## config.mk

```make
export PLATFORM = asap7
export DESIGN_NAME = rr_arbiter4
export DESIGN_NICKNAME = d
export VERILOG_FILES = /design/src/rtl/rr_arbiter4.sv
export SDC_FILE = /design/constraint.sdc
export NUM_CORES = 1
export LEC_CHECK = 0
export CORE_ASPECT_RATIO = 2
export CORE_MARGIN = 0.5
export CORE_UTILIZATION = 30
export CORNER = BC
export DETAILED_ROUTE_END_ITERATION = 7
export DONT_BUFFER_PORTS = 1
export PLACE_DENSITY_LB_ADDON = 0.1
export SLEW_MARGIN = 20
export SYNTH_ARGS = -nofsm -noshare
export SYNTH_HDL_FRONTEND = slang
export SYNTH_SLANG_ARGS = --single-unit
```

## constraint.sdc

```tcl
# times in ps, capacitances in fF
create_clock -name clk -period 202 [get_ports clk]
set_input_delay 40.4 -clock clk [delete_from_list [all_inputs] [get_ports clk]]
set_output_delay 40.4 -clock clk [all_outputs]
set_load 1 [all_outputs]
```

## src/rtl/rr_arbiter4.sv

```systemverilog
// rr_arbiter4: four-client round-robin arbiter with a bounded grant tenure.
// The pointer holds the last grantee, so that client has the lowest priority at the
// next arbitration. Every release passes through IDLE, which gives one dead cycle
// between tenures.
module rr_arbiter4 #(
   parameter int unsigned MAX_HOLD = 8,
   parameter int unsigned CNT_W    = 4
) (
   input  logic       clk,
   input  logic       rst,
   input  logic [3:0] req,
   output logic [3:0] gnt,
   output logic [1:0] gnt_id,
   output logic       gnt_valid,
   output logic       timeout,
   output logic [1:0] ptr
);

   typedef enum logic [0:0] {StIdle, StGrant} state_e;

   localparam logic [CNT_W-1:0] HoldLast = CNT_W'(MAX_HOLD - 1);

   state_e           state_q, state_d;
   logic [3:0]       gnt_q, gnt_d;
   logic [1:0]       gnt_id_q, gnt_id_d;
   logic             gnt_valid_q, gnt_valid_d;
   logic             timeout_q, timeout_d;
   logic [CNT_W-1:0] hold_cnt_q, hold_cnt_d;
   logic [1:0]       ptr_q, ptr_d;

   logic             found;
   logic [1:0]       winner;
   logic [1:0]       idx;

   // Circular search for the first requester, starting just after the pointer.
   always_comb begin
      found  = 1'b0;
      winner = 2'd0;
      idx    = 2'd0;
      for (int k = 1; k <= 4; k++) begin
         idx = ptr_q + 2'(k);
         if (!found && req[idx]) begin
            found  = 1'b1;
            winner = idx;
         end
      end
   end

   // Next-state logic: arbitrate in IDLE, release on req drop or hold limit in GRANT.
   always_comb begin
      state_d     = state_q;
      gnt_d       = gnt_q;
      gnt_id_d    = gnt_id_q;
      gnt_valid_d = gnt_valid_q;
      timeout_d   = 1'b0;
      hold_cnt_d  = hold_cnt_q;
      ptr_d       = ptr_q;
      unique case (state_q)
         StIdle: begin
            if (found) begin
               state_d     = StGrant;
               gnt_d       = 4'b0001 << winner;
               gnt_id_d    = winner;
               gnt_valid_d = 1'b1;
               hold_cnt_d  = '0;
            end
         end
         StGrant: begin
            if (!req[gnt_id_q] || (hold_cnt_q == HoldLast)) begin
               state_d     = StIdle;
               gnt_d       = 4'b0000;
               gnt_valid_d = 1'b0;
               hold_cnt_d  = '0;
               ptr_d       = gnt_id_q;
               // Only a forced release (client still requesting) flags a timeout.
               timeout_d   = req[gnt_id_q];
            end else begin
               hold_cnt_d = hold_cnt_q + 1'b1;
            end
         end
         default: begin
            state_d = StIdle;
         end
      endcase
   end

   // State and output registers; reset wins immediately, without a clock.
   always_ff @(posedge clk or posedge rst) begin
      if (rst) begin
         state_q     <= StIdle;
         gnt_q       <= 4'b0000;
         gnt_id_q    <= 2'b00;
         gnt_valid_q <= 1'b0;
         timeout_q   <= 1'b0;
         hold_cnt_q  <= '0;
         ptr_q       <= 2'b11;
      end else begin
         state_q     <= state_d;
         gnt_q       <= gnt_d;
         gnt_id_q    <= gnt_id_d;
         gnt_valid_q <= gnt_valid_d;
         timeout_q   <= timeout_d;
         hold_cnt_q  <= hold_cnt_d;
         ptr_q       <= ptr_d;
      end
   end

   assign gnt       = gnt_q;
   assign gnt_id    = gnt_id_q;
   assign gnt_valid = gnt_valid_q;
   assign timeout   = timeout_q;
   assign ptr       = ptr_q;

endmodule

```

== After elaboration in Yosys (flattened, before gate mapping) ==
Cells that the tools add are included.

* Bits in registers: 15
* Input bits: 6
* Output and inout bits: 10
* Logic and storage cells: 64

* $add $sub $neg: 4
* Order comparisons: 5
* Equal/unequal tests: 3
* Shift operators: 1
* Multiplexer cells: 32
* Bitwise gates (word level): 1
* Reduce and logical (&&, ||, !) cells: 11

{| class="wikitable"
|+ Operators by type and width
! kind !! count
|-
| two-way mux 4 bit || 4
|-
| case mux 4 bit (2 select lines) || 2
|-
| < comparator 2 x 3 -> 1 bit, second input constant || 5
|-
| two-way mux 1 bit || 15
|-
| binary-select mux 1 bit (select 2 bit) || 5
|-
| two-way mux 2 bit || 4
|-
| AND reduction 2 bit || 3
|-
| adder 2 bit, second input constant || 2
|-
| adder 4 x 1 -> 4 bit, second input constant || 1
|-
| == test 4 x 3 -> 1 bit, second input constant || 1
|-
| logical NOT 1 bit || 4
|-
| case mux 1 bit (2 select lines) || 2
|-
| << shifter 1 x 2 -> 4 bit, first input constant || 1
|-
| logical AND 1 bit || 3
|-
| adder 2 x 1 -> 2 bit, second input constant || 1
|-
| != test 2 x 1 -> 1 bit, second input constant || 1
|-
| != test 2 bit, second input constant || 1
|-
| logical OR 1 bit || 1
|-
| NOT 1 bit || 1
|}

== Longest topological paths before layout ==
Gate-level depths: netlist (run 1).

* Word-level depth: 16
* Gate-level depth with buffers: 5
* Depth with buffers taken out: 5

== Worst setup path after synthesis (run 1) ==
Ideal clock, no wire load.

* Path kind: reg2reg
* Start point: register gnt_id_q[0], in the netlist gnt_id[0]
* End point: register hold_cnt_q[2]
* Library setup time: 15.4 ps
* Data arrival time: 146.5 ps
* Required time: 186.6 ps
* Path slack: 40.1 ps
* Stages on the path, launching flop included: 6
* Path buffers: 0
* Period minus slack after synthesis: 161.9 ps
* Cell sequence: DFFASRHQNx1 -> NAND2x1 -> OA211x2 -> OR2x2 -> OR4x1 -> OAI21x1

* Word-level cells in the longest chain between the ends: 6

{| class="wikitable"
|+ RTL lines
! element !! line !! source
|-
| start, declared || 25 || <nowiki>logic [1:0] gnt_id_q, gnt_id_d;</nowiki>
|-
| start signal, assigned || 100 || <nowiki>gnt_id_q <= gnt_id_d;</nowiki>
|-
| binary-select mux 1 bit (select 2 bit) || 69 || <nowiki>if (!req[gnt_id_q] || (hold_cnt_q == HoldLast)) begin</nowiki>
|-
| two-way mux 1 bit (implied by the code) || 69 ||
|-
| logical NOT 1 bit || 69 ||
|-
| logical OR 1 bit || 69 ||
|-
| two-way mux 4 bit || 69 ||
|-
| case mux 4 bit (2 select lines) || 58 || <nowiki>unique case (state_q)</nowiki>
|-
| end signal, assigned || 103 || <nowiki>hold_cnt_q <= hold_cnt_d;</nowiki>
|-
| end, declared || 28 || <nowiki>logic [CNT_W-1:0] hold_cnt_q, hold_cnt_d;</nowiki>
|}

Every way passes these cells. The select of a mux whose other input is x is not followed.
A chain may end at the register's enable or synchronous reset.

== Final worst setup path (run 1) ==
Same ends and word-level chain as after synthesis.

==> impl_results.md, run 1 <==
- R2R Setup Slk: around 32 ps
- Vias/cell: 4.60
- Share of layout cells above drive strength 1: 27.4%
- Pins over their slew limit: 0
- CP Capture Type: flip-flop
- Synth async-reset ratio: 100%
- Remaining DRCs: 0
- M2 wire length: 69 um
- M4 wire length: 15 um
- Commonest non-fill, non-tap cell in the layout: INVx1
- Overall routing resource usage: approximately 5.3%
- Hold slack: 10.1 ps
- Fmax: 5.88 GHz
- Ports: 16
- Synth cell types: 23
- H-tree depth: 1
- Startpoint types: flip-flop
- Levels on crit path: 5
- Sequential element share of the synthesized area: 46.5%
- CP endpoint: hold_cnt_q[2]
- Clk buf depth: 2
- Hold_buf cts: 0
- Initial DRC Count: 15
- Critical path class: reg -> reg
- Fin crit period: 170 ps
- Pre-CTS setup slack: 36.1 ps
- TritonCTS buffer count: 3
- Final setup vio count: 0
- Setup Fix Bufs, Post-CTS: 0
- Class of the worst hold path: in -> async
- GP Congestion: 0.495
- FF+latch count, synth: 15
- Clk_skew: 2.35 ps
- Initial cell density of the core: between 30% and 40%
- Worst path slowest cell: DFFASRHQNx1
- Chip height: around 10 um
- Slew Limit Headroom: a little over four fifths
- Total Power: about 0.54 mW
- Setup TNS: 0 ps
- Worst Reg-to-Reg Cells: 5
- Largest net degree at the start of global routing: 16
- Diodes inserted: 0
- Die width: 5.52 um
- Max VDD drop: between 0.007 and 0.008 V
- Status: finished, final reports clean
- Clock Sinks: 15
- Core box area: 39.5 um2
- Commonest non-fill, non-tap cells in the layout: 18 x INVx1, 15 x DFFASRHQNx1, 15 x TIEHIx1
- Drt first pass iters: 2
- RR Startpoint: gnt_id[0]
- Worst skew pair latency: 32 ps
- Reg clk slew, reported paths: a little over 20 ps
- Worst-margin pin slew: 52.6 ps
- Mapped Avg Cell Area: 0.139 um2
- I/O Buffers: 0
- Die ar.: 55.3 um2
- Primary FF master, synth: DFFASRHQNx1
- GR Overflow Total: 0
- Final period utilization: 84.2%
- Post-DP HPWL: 161 um
- Critical path's top delay family: simple AND/OR/NAND/NOR gates
- Num rows: 33
- Unrepaired setup endpoints after global routing: false
- Post_cts resized: 0
- WL/cell: 1.19 um
- CP arrival: 189 ps
- Critical-path cell list: NAND2x1 -> OA211x2 -> OR2x2 -> OR4x1 -> OAI21x1
- Antenna Nets Post-Route: 0
- P_leak: about 6.1 nW
- Nets: approximately 110
- Root Buffer: BUFx2
- Syn Inst Count: 88
- Crit Reg-Reg Endpoint: hold_cnt_q[2]
- Pwr dens: 36,200 mW/mm2
- First-pass GRT wire length: 347 um
- Crit path buffers/inverters: 0
- Crit path largest cell delay: 58 ps
- Mapped Area: 12.2 um2
- Synth Warn #: 1
- Critical Path Start: gnt_id[0]
- CTS tree: built
- Max_cap viols: 0
- CP max FO: 6
- Final Hold Fails: 0
- Vias: 792
- Vias in the first global route: 799
- Crit path required time: 221 ps
- DR WL M3: between 100 and 150 um
- PnR worst setup slack: 31.9 ps
- Area Overhead vs Synth: 23.1%
- Total wire length: 205 um
-- metrics by stage --
| stage | std cells | cell area, um2 | utilization (%) |
|---|---|---|---|
| final | 172 | 15.1 | 38.2 |
| after detailed placement | 168 | 14.8 | 37.4 |
| after global placement | 168 | 14.8 | 37.4 |
| after global routing | 172 | 15.1 | 38.2 |
| after floorplan | 102 | 12.8 | - |
| after CTS | 172 | 15.1 | 38.2 |
-- sequential cells by signal, summed over array words and instances (netlist names) --
name and flops:
gnt 4, hold_cnt_q 4, gnt_id 2, ptr 2
gnt_valid 1, state_q 1, timeout 1
-- report_power, final --
group	switching (mW)	internal (mW)	total, mW
registers	0.0544	0.165	0.219
logic	0.139	0.124	0.262
clock network	0.0369	0.0264	0.0633
total	0.230	0.315	0.545
-- how the worst min path moves through the flow --
| stage | startpoint | end | slack, ps | cells past startpoint |
|---|---|---|---|---|
| floorplan | hold_cnt_q[3] | hold_cnt_q[3] | 35 | 1 |
| global placement | hold_cnt_q[3] | hold_cnt_q[3] | 37 | 1 |
| detailed placement | hold_cnt_q[3] | hold_cnt_q[3] | 38 | 1 |
| CTS | rst | hold_cnt_q[2] | 11 | 2 |
| global route | rst | hold_cnt_q[2] | 10 | 2 |
| finish | rst | gnt[3] | 10 | 2 |
-- area by class of cell --
class / count / area [um2]
fill: 217 / 24.4
sequential: 15 / 5.69
tie: 15 / 0.656
inverter: 21 / 0.977
multi-input combinational: 50 / 5.44
tap: 66 / 1.92
clock buffer: 4 / 0.292
timing repair buffer: 1 / 0.0875
-- metal layers --
metal | vias to the layer above | track usage (%) | share of wire, %
M7 | - | 0 | 0
M4 | 14 | 1.55 | 7.3
M6 | 0 | 0 | 0
M3 | 34 | 11.2 | 53
M2 | 435 | 9.95 | 34
M1 | 309 | - | -
M5 | 0 | 3.12 | 4.9
-- Yosys cell counts (3+ instances only) --
cell         number  area share, %
AND2x2            4            2.9
AO21x1            3            2.1
AOI21x1           4            3.8
DFFASRHQNx1      15             46
INVx1            18            6.4
NAND2x1           6            4.3
OA211x2           4            3.8
OA21x2            5            4.2
OAI22x1           4            4.8
OR2x2             3            2.1
OR3x1             6            4.3
-- cell families (layout without fill, tap and decap cells) --
| kind of cell | count (synthesis) | in the layout | share of synthesized area [%] |
|---|---|---|---|
| and+or+nand+nor | 25 | 25 | 19.4 |
| buffers and inverters | 22 | 26 | 8.70 |
| other | 1 | 15 | 0.358 |
| DFF | 15 | 15 | 46.5 |
| AOI/OAI and AO/OA | 25 | 25 | 25.0 |
(Power assumes the default switching activity.)
==> run 2: changes to the inputs <==
Clock period 202 ps to 175 ps, I/O delays scaled along.
==> impl_results.md, run 2 (same netlist as run 1, synthesis figures left out) <==
- Grt M2 use: 10.3% (was 9.95%)
- Diodes inserted: 0 (unchanged)
- Setup TNS: 0 ps (unchanged)
- CP Capture Type: flip-flop (unchanged)
- Remaining DRCs: 0 (unchanged)
- Final non-filler cell area: 15.4 um2 (was 15.1 um2)
- P_leak: 6.48 nW (was 6.07 nW)
- Nets: 115 (was 113)
- Levels on crit path: 5 (unchanged)
- TritonCTS buffer count: 3 (unchanged)
- CTS tree: built (unchanged)
- Reg clk slew, reported paths: 21 ps (was 20 ps)
- GR Overflow Total: 0 (unchanged)
- DR WL M3: 118 um (was 109 um)
- Post-layout util: 39.0% (was 38.2%)
- Total wire length: 212 um (was 205 um)
- PnR worst setup slack: 6.83 ps (was 31.9 ps)
- Critical-path cell list: INVx3 -> OA211x2 -> OR2x2 -> OR4x1 -> OAI21x1 (was NAND2x1 -> OA211x2 -> OR2x2 -> OR4x1 -> OAI21x1)
- Startpoint types: flip-flop (unchanged)
- Worst skew pair latency: 32 ps (about the same)
- M3 GRT Util: 11.6% (was 11.2%)
- Chip height: 10.0 um (unchanged)
- Vias: 804 (was 792)
- Pins over their slew limit: 0 (unchanged)
- Fmax: 5.95 GHz (was 5.88 GHz)
- Crit path buffers/inverters: 1 (was 0)
- Die width: 5.52 um (unchanged)
- Vias/cell: 4.62 (was 4.60)
- Vias in the first global route: 822 (was 799)
- Largest net degree at the start of global routing: 16 (unchanged)
- M4 wire length: 13 um (was 15 um)
- CP max FO: 5 (was 6)
- Initial cell density of the core: 31.0% (unchanged)
- Drt first pass iters: 2 (unchanged)
- Status: finished, final reports clean (unchanged)
- Class of the worst hold path: in -> async (unchanged)
- Final cell count without fillers: 174 (was 172)
- Core box area: 39.5 um2 (unchanged)
- Crit path required time: 194 ps (was 221 ps)
- Worst-margin pin slew: 96.5 ps (was 52.6 ps)
- Worst Reg-to-Reg Cells: 5 (unchanged)
- H-tree depth: 1 (unchanged)
- I/O Buffers: 0 (unchanged)
- Slew Limit Headroom: 69.9% (was 83.6%)
- Share of layout cells above drive strength 1: 28.7% (was 27.4%)
- Final setup vio count: 0 (unchanged)
- CP arrival: 187 ps (was 189 ps)
- GP Congestion: 0.493 (was 0.495)
- Crit path largest cell delay: 54 ps (was 58 ps)
- Total Power: 0.679 mW (was 0.545 mW)
- M2 wire length: 72 um (was 69 um)
- Pwr dens: 44,100 mW/mm2 (was 36,200 mW/mm2)
- Fin crit period: 168 ps (was 170 ps)
- Overall routing resource usage: 5.31% (was 5.32%)
- Final Hold Fails: 0 (unchanged)
- Root Buffer: BUFx2 (unchanged)
- Clk_skew: 2.21 ps (was 2.35 ps)
- Clock Sinks: 15 (unchanged)
- Commonest non-fill, non-tap cell in the layout: INVx1 (unchanged)
- Worst path slowest cell: DFFASRHQNx1 (unchanged)
- Most Crowded Layer GR: M3 (unchanged)
- DP Cell Count: 170 (was 168)
- DP Area: 14.9 um2 (was 14.8 um2)
- Hold slack: 8.58 ps (was 10.1 ps)
- Die ar.: 55.3 um2 (unchanged)
- Clk buf depth: 2 (unchanged)
- WL/cell: 1.22 um (was 1.19 um)
- Hold_buf cts: 0 (unchanged)
- Antenna Nets Post-Route: 0 (unchanged)
- M4 usage: 1.46% (was 1.55%)
- Num rows: 33 (unchanged)
- Area Overhead vs Synth: 25.9% (was 23.1%)
- Initial DRC Count: 14 (was 15)
- Critical path's top delay family: flip-flops (was simple AND/OR/NAND/NOR gates)
- Ports: 16 (unchanged)
- First-pass GRT wire length: 352 um (was 347 um)
- Max_cap viols: 0 (unchanged)
- Post_cts resized: 0 (unchanged)
- Unrepaired setup endpoints after global routing: false (unchanged)
- Final period utilization: 96.1% (was 84.2%)
- Commonest non-fill, non-tap cells in the layout: 18 x INVx1, 15 x DFFASRHQNx1, 15 x TIEHIx1 (unchanged)
- Critical path class: reg -> reg (unchanged)
- Setup Fix Bufs, Post-CTS: 0 (unchanged)
- Pre-CTS setup slack: 8.31 ps (was 36.1 ps)
- Post-DP HPWL: 173 um (was 161 um)
- Max VDD drop: 0.00805 V (was 0.00706 V)
==> run 2: changes by cell type in the layout (fill, tap and decap cells not counted) <==
cell / delta
BUFx12: +1
BUFx2: -1
BUFx3: +2
==> run 2: layout make-up <==
| type | count | area, um2 |
|---|---|---|
| tie | 15 | 0.656 |
| timing repair buffer | 3 | 0.262 |
| sequential | 15 | 5.69 |
| fill | 217 | 24.1 |
| multi-input combinational | 50 | 5.44 |
| inverter | 21 | 0.977 |
| tap | 66 | 1.92 |
| clock buffer | 4 | 0.452 |
==> run 2: metal layers <==
metal	share of wire [%]	vias to the layer above
M1	-	313
M3	56	32
M5	3.8	0
M4	6.1	13
M6	0	0
M7	0	-
M2	34	446
==> run 2: power breakdown <==
part	total [mW]	internal, mW	switching (mW)
clock network	0.105	0.0616	0.0437
registers	0.243	0.190	0.0532
logic	0.330	0.157	0.174
total	0.679	0.408	0.270
==> run 2: path summary, 6_finish.rpt <==
check	slack, ps	startpoint	endpoint
min in group clk	24	req[0]	gnt[1]
max in group asynchronous	123	rst	ptr[1]
hold reg to reg	37	hold_cnt_q[3]	hold_cnt_q[3]
setup reg to reg	7	gnt_id[1]	hold_cnt_q[2]
setup / recovery	7	gnt_id[1]	hold_cnt_q[2]
hold / removal	9	rst	hold_cnt_q[0]
